`config.mk`:
```
export PLATFORM = asap7
export DESIGN_NAME = pt2272_output_latch_flat
export DESIGN_NICKNAME = d
export VERILOG_FILES = /design/src/rtl/pt2272_output_latch_if.sv /design/src/rtl/pt2272_output_latch.sv /design/src/flat_wrapper.sv
export SDC_FILE = /design/constraint.sdc
export NUM_CORES = 1
export LEC_CHECK = 0
export BUFFER_PORTS_ARGS = -buffer_cell BUFx2_ASAP7_75t_R
export CORE_UTILIZATION = 59
export CORNER = WC
export CTS_CLUSTER_SIZE = 20
export DETAILED_ROUTE_END_ITERATION = 7
export PLACE_DENSITY = 0.88
export SETUP_SLACK_MARGIN = 40.0
export SYNTH_ARGS = -nofsm -noshare
export SYNTH_HDL_FRONTEND = slang
export SYNTH_SLANG_ARGS = --single-unit
export TNS_END_PERCENT = 10
```
`constraint.sdc`:
```
# times in ps, capacitances in fF
create_clock -name clk -period 710 [get_ports clk]
set_input_delay 142 -clock clk [delete_from_list [all_inputs] [get_ports clk]]
set_output_delay 142 -clock clk [all_outputs]
set_load 5 [all_outputs]
```
`src/rtl/pt2272_output_latch_if.sv`:
```
// Bundles the decoder-side frame inputs and the user-facing outputs of the PT2272 output latch.
interface pt2272_output_latch_if;
  logic [3:0] D_in;
  logic       dv_in;
  logic       latch_mode;
  logic [3:0] D_out;
  logic       vt;
  logic       new_code;

  modport master (output D_in, dv_in, latch_mode, input D_out, vt, new_code);
  modport slave  (input D_in, dv_in, latch_mode, output D_out, vt, new_code);
endinterface

```
`src/rtl/pt2272_output_latch.sv`:
```
// Confirms CONFIRM identical decoded words before committing them, drives VT from a frame timeout.
// One registered stage: D_out/vt/new_code change right after the confirming or expiring edge.
module pt2272_output_latch #(
  parameter int CONFIRM = 2,
  parameter int TIMEOUT = 200000
) (
  input logic                   clk,
  input logic                   reset,
  pt2272_output_latch_if.slave  bus
);
  localparam int TW = $clog2(TIMEOUT + 1);
  localparam logic [3:0]    CONF = 4'(CONFIRM);
  localparam logic [TW-1:0] TMAX = TW'(TIMEOUT);

  typedef enum logic [1:0] {IDLE, CONFIRMING, ACTIVE} state_t;

  state_t        state, state_nxt;
  logic [3:0]    cand, cand_nxt, cand_upd;
  logic [3:0]    cnt, cnt_nxt, cnt_upd;
  logic [TW-1:0] timer, timer_nxt;
  logic [3:0]    d_out, d_out_nxt;
  logic          new_code, new_code_nxt;
  logic          vt;
  logic          commit, expired;

  // Candidate tracking is independent of state; commit/expiry decisions build on it.
  always_comb begin
    cand_upd = cand;
    cnt_upd  = cnt;
    if (bus.dv_in) begin
      if (bus.D_in == cand && cnt != 4'd0) begin
        cnt_upd = (cnt < CONF) ? cnt + 4'd1 : CONF;
      end else begin
        cand_upd = bus.D_in;
        cnt_upd  = 4'd1;
      end
    end
    commit  = bus.dv_in && (cnt_upd == CONF) && (state != ACTIVE || cand_upd != d_out);
    expired = !bus.dv_in && (timer == TMAX) && (state != IDLE);
  end

  always_comb begin
    state_nxt    = state;
    cand_nxt     = cand_upd;
    cnt_nxt      = cnt_upd;
    d_out_nxt    = d_out;
    new_code_nxt = 1'b0;
    if (bus.dv_in)
      timer_nxt = '0;
    else if (timer == TMAX)
      timer_nxt = timer;
    else
      timer_nxt = timer + TW'(1);

    case (state)
      IDLE: begin
        if (bus.dv_in) state_nxt = CONFIRMING;
      end
      CONFIRMING: begin
        if (expired) begin
          state_nxt = IDLE;
          cnt_nxt   = 4'd0;
        end
      end
      ACTIVE: begin
        if (expired) begin
          state_nxt = IDLE;
          cnt_nxt   = 4'd0;
          if (!bus.latch_mode) d_out_nxt = 4'd0;
        end
      end
      default: state_nxt = IDLE;
    endcase

    // commit and expiry are mutually exclusive: commit needs dv_in, expiry needs its absence
    if (commit) begin
      d_out_nxt    = cand_upd;
      new_code_nxt = 1'b1;
      state_nxt    = ACTIVE;
    end
  end

  always_ff @(posedge clk) begin
    if (reset) begin
      state    <= IDLE;
      cand     <= 4'd0;
      cnt      <= 4'd0;
      timer    <= '0;
      d_out    <= 4'd0;
      new_code <= 1'b0;
      vt       <= 1'b0;
    end else begin
      state    <= state_nxt;
      cand     <= cand_nxt;
      cnt      <= cnt_nxt;
      timer    <= timer_nxt;
      d_out    <= d_out_nxt;
      new_code <= new_code_nxt;
      vt       <= (state_nxt == ACTIVE);
    end
  end

  assign bus.D_out    = d_out;
  assign bus.vt       = vt;
  assign bus.new_code = new_code;
endmodule

```
`src/flat_wrapper.sv`:
```
// flat-port wrapper written by rule: the top's interface ports become plain ports
module pt2272_output_latch_flat 
#(
  parameter int CONFIRM = 2,
  parameter int TIMEOUT = 200000
)
  (clk, reset, bus_D_in, bus_dv_in, bus_latch_mode, bus_D_out, bus_vt, bus_new_code);
  pt2272_output_latch_if bus_i ();
  input logic clk;
  input logic reset;
  input wire logic [$bits(bus_i.D_in)-1:0] bus_D_in;
  input wire logic [$bits(bus_i.dv_in)-1:0] bus_dv_in;
  input wire logic [$bits(bus_i.latch_mode)-1:0] bus_latch_mode;
  output wire logic [$bits(bus_i.D_out)-1:0] bus_D_out;
  output wire logic [$bits(bus_i.vt)-1:0] bus_vt;
  output wire logic [$bits(bus_i.new_code)-1:0] bus_new_code;
  assign bus_i.D_in = bus_D_in;
  assign bus_i.dv_in = bus_dv_in;
  assign bus_i.latch_mode = bus_latch_mode;
  assign bus_D_out = bus_i.D_out;
  assign bus_vt = bus_i.vt;
  assign bus_new_code = bus_i.new_code;
  pt2272_output_latch #(.CONFIRM(CONFIRM), .TIMEOUT(TIMEOUT)) u_core (.clk(clk), .reset(reset), .bus(bus_i));
endmodule
```
==> impl_metrics.csv, run 1 <==
group,metric,value,unit
placement,placed_cell_area,24.7,µm²
sta,finalHoldViolCount,0,
cts,ctsLongestPathBuffers,2,
cts,ctsResizeCount,0,
cts,cts_tree,"built",
critical_path,criticalPathCategory,"reg2reg",
cts,cts_made_buffers,5,
yosys,synth_nets,178,
critical_path,path_buf_inv,0,
detailed_routing,wl_m3,165,µm
pwr,p_leak,306,nW
placement,dpl.cell_count,222,
sta,relSlewSlack,0.419,
floorplanning,start_util,0.624,
floorplanning,core_area,36.6,µm²
sta,max_freq,1800,MHz
hold_path,hold_path.class,"reg2reg",
cts,clk_latency,76,ps
yosys,synthDistinctLibCells,27,
detailed_routing,drtIter0Drc,37,
sta,finClkSkew,7.08,ps
floorplanning,die_y,8.22,µm
floorplanning,die_x,8.22,µm
yosys,post-synth-top-count-cell,"DFFHQNx1",
floorplanning,num_rows,22,
global_routing,grt_overflow,0,
flow_run,cap_violations,0,
sta,tns,0,ps
placement,place_hpwl,262,µm
detailed_routing,vias,1481,
cts,clock-sinks,33,
critical_path,worstPathRequired,764,ps
sta,min_period,556,ps
global_routing,groute.usage.overall,0.0702,
yosys,avgSynthCellArea,0.134,µm²
cts,path_clk_slew,47,ps
critical_path,path_cells,"OR5x2, OR5x2, OR2x6, OR5x1, OAI21x1, AND3x2",
yosys,syn_area,22.8,µm²
status,status,"finished, final reports clean",
critical_path,rrSetupSlack,154,ps
critical_path,start_kind,"flop",
pwr,irDropWorstVdd,1.02,mV
detailed_routing,wl,347,µm
final_layout,drive_gt1_frac,0.290,
critical_path,critPathMostFrequentCell,"OR5x2",
critical_path,end_kind,"flop",
detailed_routing,drcViolationCount,0,
critical_path,crit_path_max_fanout,6,
final_layout,final.fill_count,172,
detailed_routing,wl_m4,30,µm
sta,final_max_slew_viol_count,0,
yosys,synth_largest_area_cell,"DFFHQNx1",
sta,grt_setup_unrepaired,"false",
final_layout,fin_nets,193,
yosys,yosys_warnings,1,
sta,worst_pin_slew,186,ps
critical_path,crit_path_top_delay_cell,"DFFHQNx1",
yosys,synth-async-reset-ratio,0,
cts,cts_hold_buffers,0,
floorplanning,io_pins,14,
critical_path,slowest_delay,116,ps
detailed_routing,ant_nets,0,
yosys,ys_top_cells_by_area,"DFFHQNx1, NAND2x1, AND3x1",
detailed_routing,wl_m2,137,µm
detailed_routing,viasPerCell,6.44,
critical_path,cp_top_family,"simple AND/OR/NAND/NOR gates",
placement,routabilityCongestion,0.503,
yosys,seq_area_frac_synth,0.421,
yosys,synth_seq_cells,33,
detailed_routing,first_pass_iters,4,
yosys,ys.flop_type,"DFFHQNx1",
final_layout,stdcell_count,230,
sta,layout_worst_path_cycle_share,0.783,
sta,setup-violations-final,0,
final_layout,areaGrowthSynthToFinish,11.9,%
pwr,power_density,3170,nW/µm²
final_layout,num_antenna_cells,0,
cts,cts-htree-levels,2,
placement,port_buffers,13,
detailed_routing,detail_route.wl_per_cell,1.51,µm
global_routing,grt_pass1_wl,603,µm
cts,root_buffer,"BUFx2",
cts,cts_setup_buffers,0,
yosys,synth_top_area_share,0.421,
yosys,syn_inst,170,
critical_path,worstPathArrival,610,ps
global_routing,grt_max_degree,19,
yosys,synthTopCellsByCount,"DFFHQNx1, INVx1, NAND2x1",
global_routing,grt_pass1_vias,1448,
floorplanning,dieArea,67.6,µm²
final_layout,fin_area,25.5,µm²
[metal layers]
metal / part of all wire / global-route usage / vias to the layer above
M1: - / - / 612
M2: 0.39 / 0.152 / 781
M3: 0.48 / 0.132 / 73
M4: 0.086 / 0.0338 / 15
M5: 0.040 / 0.0284 / 0
M6: 0 / 0 / 0
M7: 0 / 0 / -
[registers in the layout, indices dropped and copies added, names as in the netlist]
signal and cells:
u_core.bus.new_code 1, u_core.state 2, u_core.cand 4, u_core.bus.D_out 4, u_core.cnt 4, u_core.timer 18
[power breakdown]
part | internal [W] | switching [W]
clock | 0.0000159 | 0.0000139
sequential | 0.0000438 | 0.000000749
combinational | 0.00000316 | 0.00000329
total | 0.0000628 | 0.0000179
[worst paths after layout]
| path | depth (start not counted) | start | end |
|---|---|---|---|
| setup reg to reg | 6 | u_core.timer[1]$_SDFFE_PP0N_ | u_core.timer[17]$_SDFFE_PP0N_ |
| setup / recovery | 6 | u_core.timer[1]$_SDFFE_PP0N_ | u_core.timer[17]$_SDFFE_PP0N_ |
| hold / removal | 1 | u_core.cnt[3]$_SDFF_PP0_ | u_core.cnt[3]$_SDFF_PP0_ |
| hold reg to reg | 1 | u_core.cnt[3]$_SDFF_PP0_ | u_core.cnt[3]$_SDFF_PP0_ |
[cell families (layout without fill, tap and decap cells)]
group / Yosys count / count (layout) / share of synthesized area
simple gates: 83 / 83 / 0.355
flops: 33 / 33 / 0.421
compound gates: 24 / 24 / 0.113
buf+inv: 21 / 37 / 0.0466
xor+xnor: 9 / 9 / 0.0639
[cell type report]
type,count,area (µm²),share of cell area
Tap cell,44,1.28,0.0502
Inverter,16,0.700,0.0274
Multi-Input combinational cell,116,12.1,0.475
Sequential cell,33,9.62,0.377
Timing Repair Buffer,13,0.948,0.0371
Clock buffer,8,0.846,0.0331
[metrics by stage]
stage / setup slack [ps] / hold slack [ps] / power [W] / utilization
2_1_floorplan: 182 / 76.4 / 0.0000520 / -
3_3_place_gp: 175 / 79.2 / 0.0000529 / 0.675
3_5_place_dp: 167 / 81.4 / 0.0000531 / 0.675
4_1_cts: 155 / 81.2 / 0.0000813 / 0.699
5_1_grt: 142 / 85.2 / 0.0000831 / 0.699
6_report: 154 / 80.0 / 0.0000810 / 0.699
[cell usage in the layout, fill, tap and decap left out, drive strengths merged, types with 3 or more instances in the layout]
cell type and count:
OR2 5, OR5 3, AND5 3, OA21 5
DFFHQN 33, OR3 9, NOR2 13, AO21 6
OA211 6, AND2 5, AND3 15, AND4 8
NOR3 5, XOR2 5, XNOR2 4, OAI21 5
BUF 21, NAND2 16, INV 16
No activity file was read; power rests on OpenSTA's default activity.
==> run 2: changes to the inputs <==
clock period = 520 ps   (was 710 ps; I/O delays follow)
==> impl_metrics.csv, run 2 (synthesis results as in run 1) <==
group,metric,value,unit
critical_path,path_cells,"OR5x2, OR5x2, OR2x6, OR5x1, OAI21x1, AND3x2",
placement,placed_cell_area,25.4,µm²
cts,cts_tree,"built",
critical_path,start_kind,"flop",
critical_path,cp_top_family,"simple AND/OR/NAND/NOR gates",
critical_path,path_buf_inv,0,
placement,routabilityCongestion,0.491,
final_layout,num_antenna_cells,0,
final_layout,fin_area,26.5,µm²
floorplanning,num_rows,22,
final_layout,final_common_cell,"DFFHQNx1",
critical_path,crit_path_top_delay_cell,"OR5x2",
critical_path,worstPathArrival,549,ps
status,status,"finished, final reports clean",
cts,ctsResizeCount,0,
global_routing,grt_pass1_wl,648,µm
critical_path,crit_path_max_fanout,4,
flow_run,cap_violations,0,
final_layout,final_cell_mix,"DFFHQNx1, BUFx2, INVx1, NAND2x1, AND3x1",
sta,relSlewSlack,0.413,
critical_path,criticalPathCategory,"reg2reg",
floorplanning,io_pins,14,
final_layout,final_core_util,0.724,
sta,finClkSkew,8.87,ps
critical_path,worstPathRequired,576,ps
floorplanning,core_area,36.6,µm²
detailed_routing,first_pass_iters,2,
global_routing,grt_pass1_vias,1521,
placement,place_hpwl,289,µm
cts,ctsLongestPathBuffers,2,
final_layout,largest_reg_flops,18,
cts,clk_latency,79,ps
detailed_routing,detail_route.wl_per_cell,1.58,µm
final_layout,fin_nets,204,
cts,cts_made_buffers,5,
critical_path,end_kind,"flop",
sta,max_freq,2030,MHz
cts,root_buffer,"BUFx2",
global_routing,groute.usage.overall,0.0759,
floorplanning,start_util,0.624,
floorplanning,die_x,8.22,µm
global_routing,grt_overflow,0,
pwr,irDropWorstVdd,1.84,mV
final_layout,final.fill_count,174,
floorplanning,dieArea,67.6,µm²
pwr,power_density,4420,nW/µm²
critical_path,slowest_delay,92,ps
sta,setup-violations-final,0,
cts,cts-htree-levels,2,
cts,path_clk_slew,52,ps
sta,final_max_slew_viol_count,0,
final_layout,areaGrowthSynthToFinish,16.0,%
final_layout,top_register,"u_core.timer",
detailed_routing,vias,1580,
cts,clock-sinks,33,
sta,fin_ws,26.5,ps
sta,worst_pin_slew,188,ps
detailed_routing,drcViolationCount,0,
detailed_routing,wl,381,µm
cts,cts_hold_buffers,0,
sta,grt_setup_unrepaired,"true",
floorplanning,die_y,8.22,µm
global_routing,grt_max_degree,19,
final_layout,drive_gt1_frac,0.330,
sta,finalHoldViolCount,0,
detailed_routing,ant_nets,0,
pwr,p_leak,325,nW
sta,hold_ws,79.6,ps
placement,port_buffers,13,
critical_path,critPathMostFrequentCell,"OR5x2",
sta,min_period,494,ps
placement,post-place-ws,12.8,ps
sta,layout_worst_path_cycle_share,0.949,
detailed_routing,drtIter0Drc,29,
hold_path,hold_path.class,"reg2reg",
pwr,report.power.total,0.000117,W
detailed_routing,viasPerCell,6.56,
[run 2: cell count changes in the layout (fill, tap and decap cells not counted)]
cell,previous run,this run
BUFx10,2,0
BUFx2,19,29
BUFx24,0,1
BUFx4f,0,1
INVx3,0,1
[run 2: worst paths after layout]
check / from / end / slack [ps] / cells after the start
min: u_core.cnt[2]$_SDFF_PP0_ / u_core.cnt[2]$_SDFF_PP0_ / 80 / 1
min reg2reg: u_core.cnt[2]$_SDFF_PP0_ / u_core.cnt[2]$_SDFF_PP0_ / 80 / 1
max reg2reg: u_core.timer[1]$_SDFFE_PP0N_ / u_core.timer[17]$_SDFFE_PP0N_ / 26 / 6
max: u_core.timer[1]$_SDFFE_PP0N_ / u_core.timer[17]$_SDFFE_PP0N_ / 26 / 6
[run 2: metal layers]
metal | vias to the layer above | wire (µm) | global-route usage
M1 | 634 | - | -
M2 | 839 | 136 | 0.154
M3 | 86 | 192 | 0.155
M4 | 21 | 36 | 0.0332
M5 | 0 | 15 | 0.0290
M6 | 0 | 0 | 0
M7 | - | 0 | 0
[run 2: stage by stage]
stage	TNS, ps	std cells
finish	0	241
global route	0	241
CTS	0	241
detailed placement	0	231
global placement	0	231
floorplan	-7.15	170
[run 2: what timing repair did]
| action | CTS | global route |
|---|---|---|
| setup buffers | 2 | 0 |
| pin swaps | 5 | 5 |
| setup endpoints to repair | 3 | 8 |
[run 2: report_power, final]
part / internal (W) / switching, W
Clock: 0.0000261 / 0.0000207
Sequential: 0.0000597 / 0.000000764
Combinational: 0.00000453 / 0.00000492
[run 2: worst reg2reg max path, stage delays in order, from the launching register on]
cell      delay (ps)
DFFHQNx1          88
OR5x2             91
OR5x2             92
OR2x6             45
OR5x1             83
OAI21x1           26
AND3x2            44
[run 2: final cells by class]
type	count	area, µm²	area share
clock inverter	1	0.0729	0.00275
multi-input combinational	116	12.1	0.458
inverter	16	0.700	0.0264
tap	44	1.28	0.0484
sequential	33	9.62	0.363
timing repair buffer	24	1.75	0.0660
clock buffer	7	0.919	0.0347
==> run 3: changes to the inputs <==
SLEW_MARGIN = 20   (was not set)
clock period = 550 ps   (was 520 ps; I/O delays follow)
==> impl_metrics.csv, run 3 (synthesis results as in run 1) <==
group,metric,value,unit
status,status,"finished, final reports clean",
detailed_routing,drcViolationCount,0,
sta,min_period,510,ps
critical_path,worstPathRequired,602,ps
sta,final_max_slew_viol_count,0,
detailed_routing,vias,1502,
sta,layout_worst_path_cycle_share,0.927,
sta,fin_ws,40.0,ps
critical_path,criticalPathCategory,"reg2reg",
sta,tns,0,ps
critical_path,path_cells,"OR5x2, OR5x2, OR2x6, OR5x1, OAI21x1, AND3x2",
final_layout,top_register,"u_core.timer",
cts,root_buffer,"BUFx2",
placement,routabilityCongestion,0.496,
sta,relSlewSlack,0.419,
global_routing,grtUsagem3,0.134,
global_routing,groute.usage.overall,0.0709,
critical_path,crit_path_max_fanout,5,
critical_path,path_buf_inv,0,
sta,grt_setup_unrepaired,"true",
cts,clock-sinks,33,
floorplanning,die_y,8.22,µm
global_routing,grt_pass1_wl,605,µm
detailed_routing,drtIter0Drc,45,
global_routing,grt_use_m2,0.156,
pwr,p_leak,317,nW
global_routing,grt_max_degree,19,
floorplanning,core_area,36.6,µm²
detailed_routing,viasPerCell,6.28,
cts,path_clk_slew,48,ps
pwr,power_density,3740,nW/µm²
critical_path,start_kind,"flop",
floorplanning,num_rows,22,
final_layout,num_antenna_cells,0,
sta,finalHoldViolCount,0,
floorplanning,start_util,0.624,
detailed_routing,ant_nets,0,
cts,clk_latency,77,ps
final_layout,final_common_cell,"DFFHQNx1",
critical_path,end_kind,"flop",
floorplanning,io_pins,14,
sta,setup-violations-final,0,
final_layout,fin_nets,203,
global_routing,grt_use_m4,0.0301,
floorplanning,die_x,8.22,µm
placement,post-place-ws,34.6,ps
sta,finClkSkew,8.82,ps
critical_path,worstPathArrival,562,ps
critical_path,crit_path_top_delay_cell,"OR5x1",
sta,max_freq,1960,MHz
detailed_routing,wl,357,µm
final_layout,drive_gt1_frac,0.323,
critical_path,critPathMostFrequentCell,"OR5x2",
cts,cts_made_buffers,5,
critical_path,slowest_delay,96,ps
pwr,report.power.total,0.0000976,W
detailed_routing,detail_route.wl_per_cell,1.49,µm
cts,ctsLongestPathBuffers,2,
critical_path,cp_top_family,"simple AND/OR/NAND/NOR gates",
final_layout,largest_reg_flops,18,
hold_path,hold_path.class,"reg2reg",
sta,worst_pin_slew,186,ps
global_routing,grt_overflow,0,
global_routing,grt_busiest_layer,"M2",
final_layout,final_cell_mix,"DFFHQNx1, BUFx2, INVx1, NAND2x1, AND3x1",
cts,cts-htree-levels,2,
pwr,irDropWorstVdd,1.36,mV
final_layout,areaGrowthSynthToFinish,14.2,%
placement,port_buffers,13,
detailed_routing,first_pass_iters,3,
cts,cts_tree,"built",
floorplanning,dieArea,67.6,µm²
final_layout,final.fill_count,167,
global_routing,grt_pass1_vias,1438,
flow_run,cap_violations,0,
placement,place_hpwl,272,µm
-- run 3: final timing paths --
path,from,to,slack [ps],cells past startpoint
setup / recovery,u_core.timer[1]$_SDFFE_PP0N_,u_core.timer[17]$_SDFFE_PP0N_,40,6
hold / removal,u_core.cnt[2]$_SDFF_PP0_,u_core.cnt[2]$_SDFF_PP0_,82,1
setup reg to reg,u_core.timer[1]$_SDFFE_PP0N_,u_core.timer[17]$_SDFFE_PP0N_,40,6
hold reg to reg,u_core.cnt[2]$_SDFF_PP0_,u_core.cnt[2]$_SDFF_PP0_,82,1
-- run 3: final cells by class --
cell class / instances / area [µm²] / area share
Inverter: 16 / 0.700 / 0.0268
Clock inverter: 1 / 0.0729 / 0.00280
Clock buffer: 6 / 0.569 / 0.0218
Timing Repair Buffer: 23 / 1.68 / 0.0643
Multi-Input combinational cell: 116 / 12.1 / 0.466
Sequential cell: 33 / 9.62 / 0.369
Tap cell: 44 / 1.28 / 0.0492
-- run 3: power by group --
| group | total [W] | internal (W) | switching (W) |
|---|---|---|---|
| Clock | 0.0000314 | 0.0000138 | 0.0000175 |
| Combinational | 0.00000893 | 0.00000421 | 0.00000449 |
| Sequential | 0.0000573 | 0.0000565 | 0.000000721 |
-- run 3: timing repair --
item / in CTS / in global routing
resized for setup: 0 / 0
endpoints found under the setup margin: 2 / 1
pin swaps: 2 / 5
hold endpoints to repair: 0 / 0
setup buffers: 2 / 2
hold buffers: 0 / 0
-- run 3: routing by layer --
layer | part of all wire | wire length (µm) | vias up
M1 | - | - | 631
M2 | 0.38 | 136 | 783
M3 | 0.49 | 174 | 70
M4 | 0.087 | 31 | 18
M5 | 0.039 | 14 | 0
M6 | 0 | 0 | 0
M7 | 0 | 0 | -
-- run 3: metrics by stage --
stage	hold WS (ps)	util	std cells	area [µm²]
global route	82.7	0.713	239	26.1
global placement	79.1	0.687	228	25.1
floorplan	76.4	-	170	22.8
detailed placement	82.3	0.687	228	25.1
finish	81.5	0.713	239	26.1
CTS	81.6	0.709	237	25.9
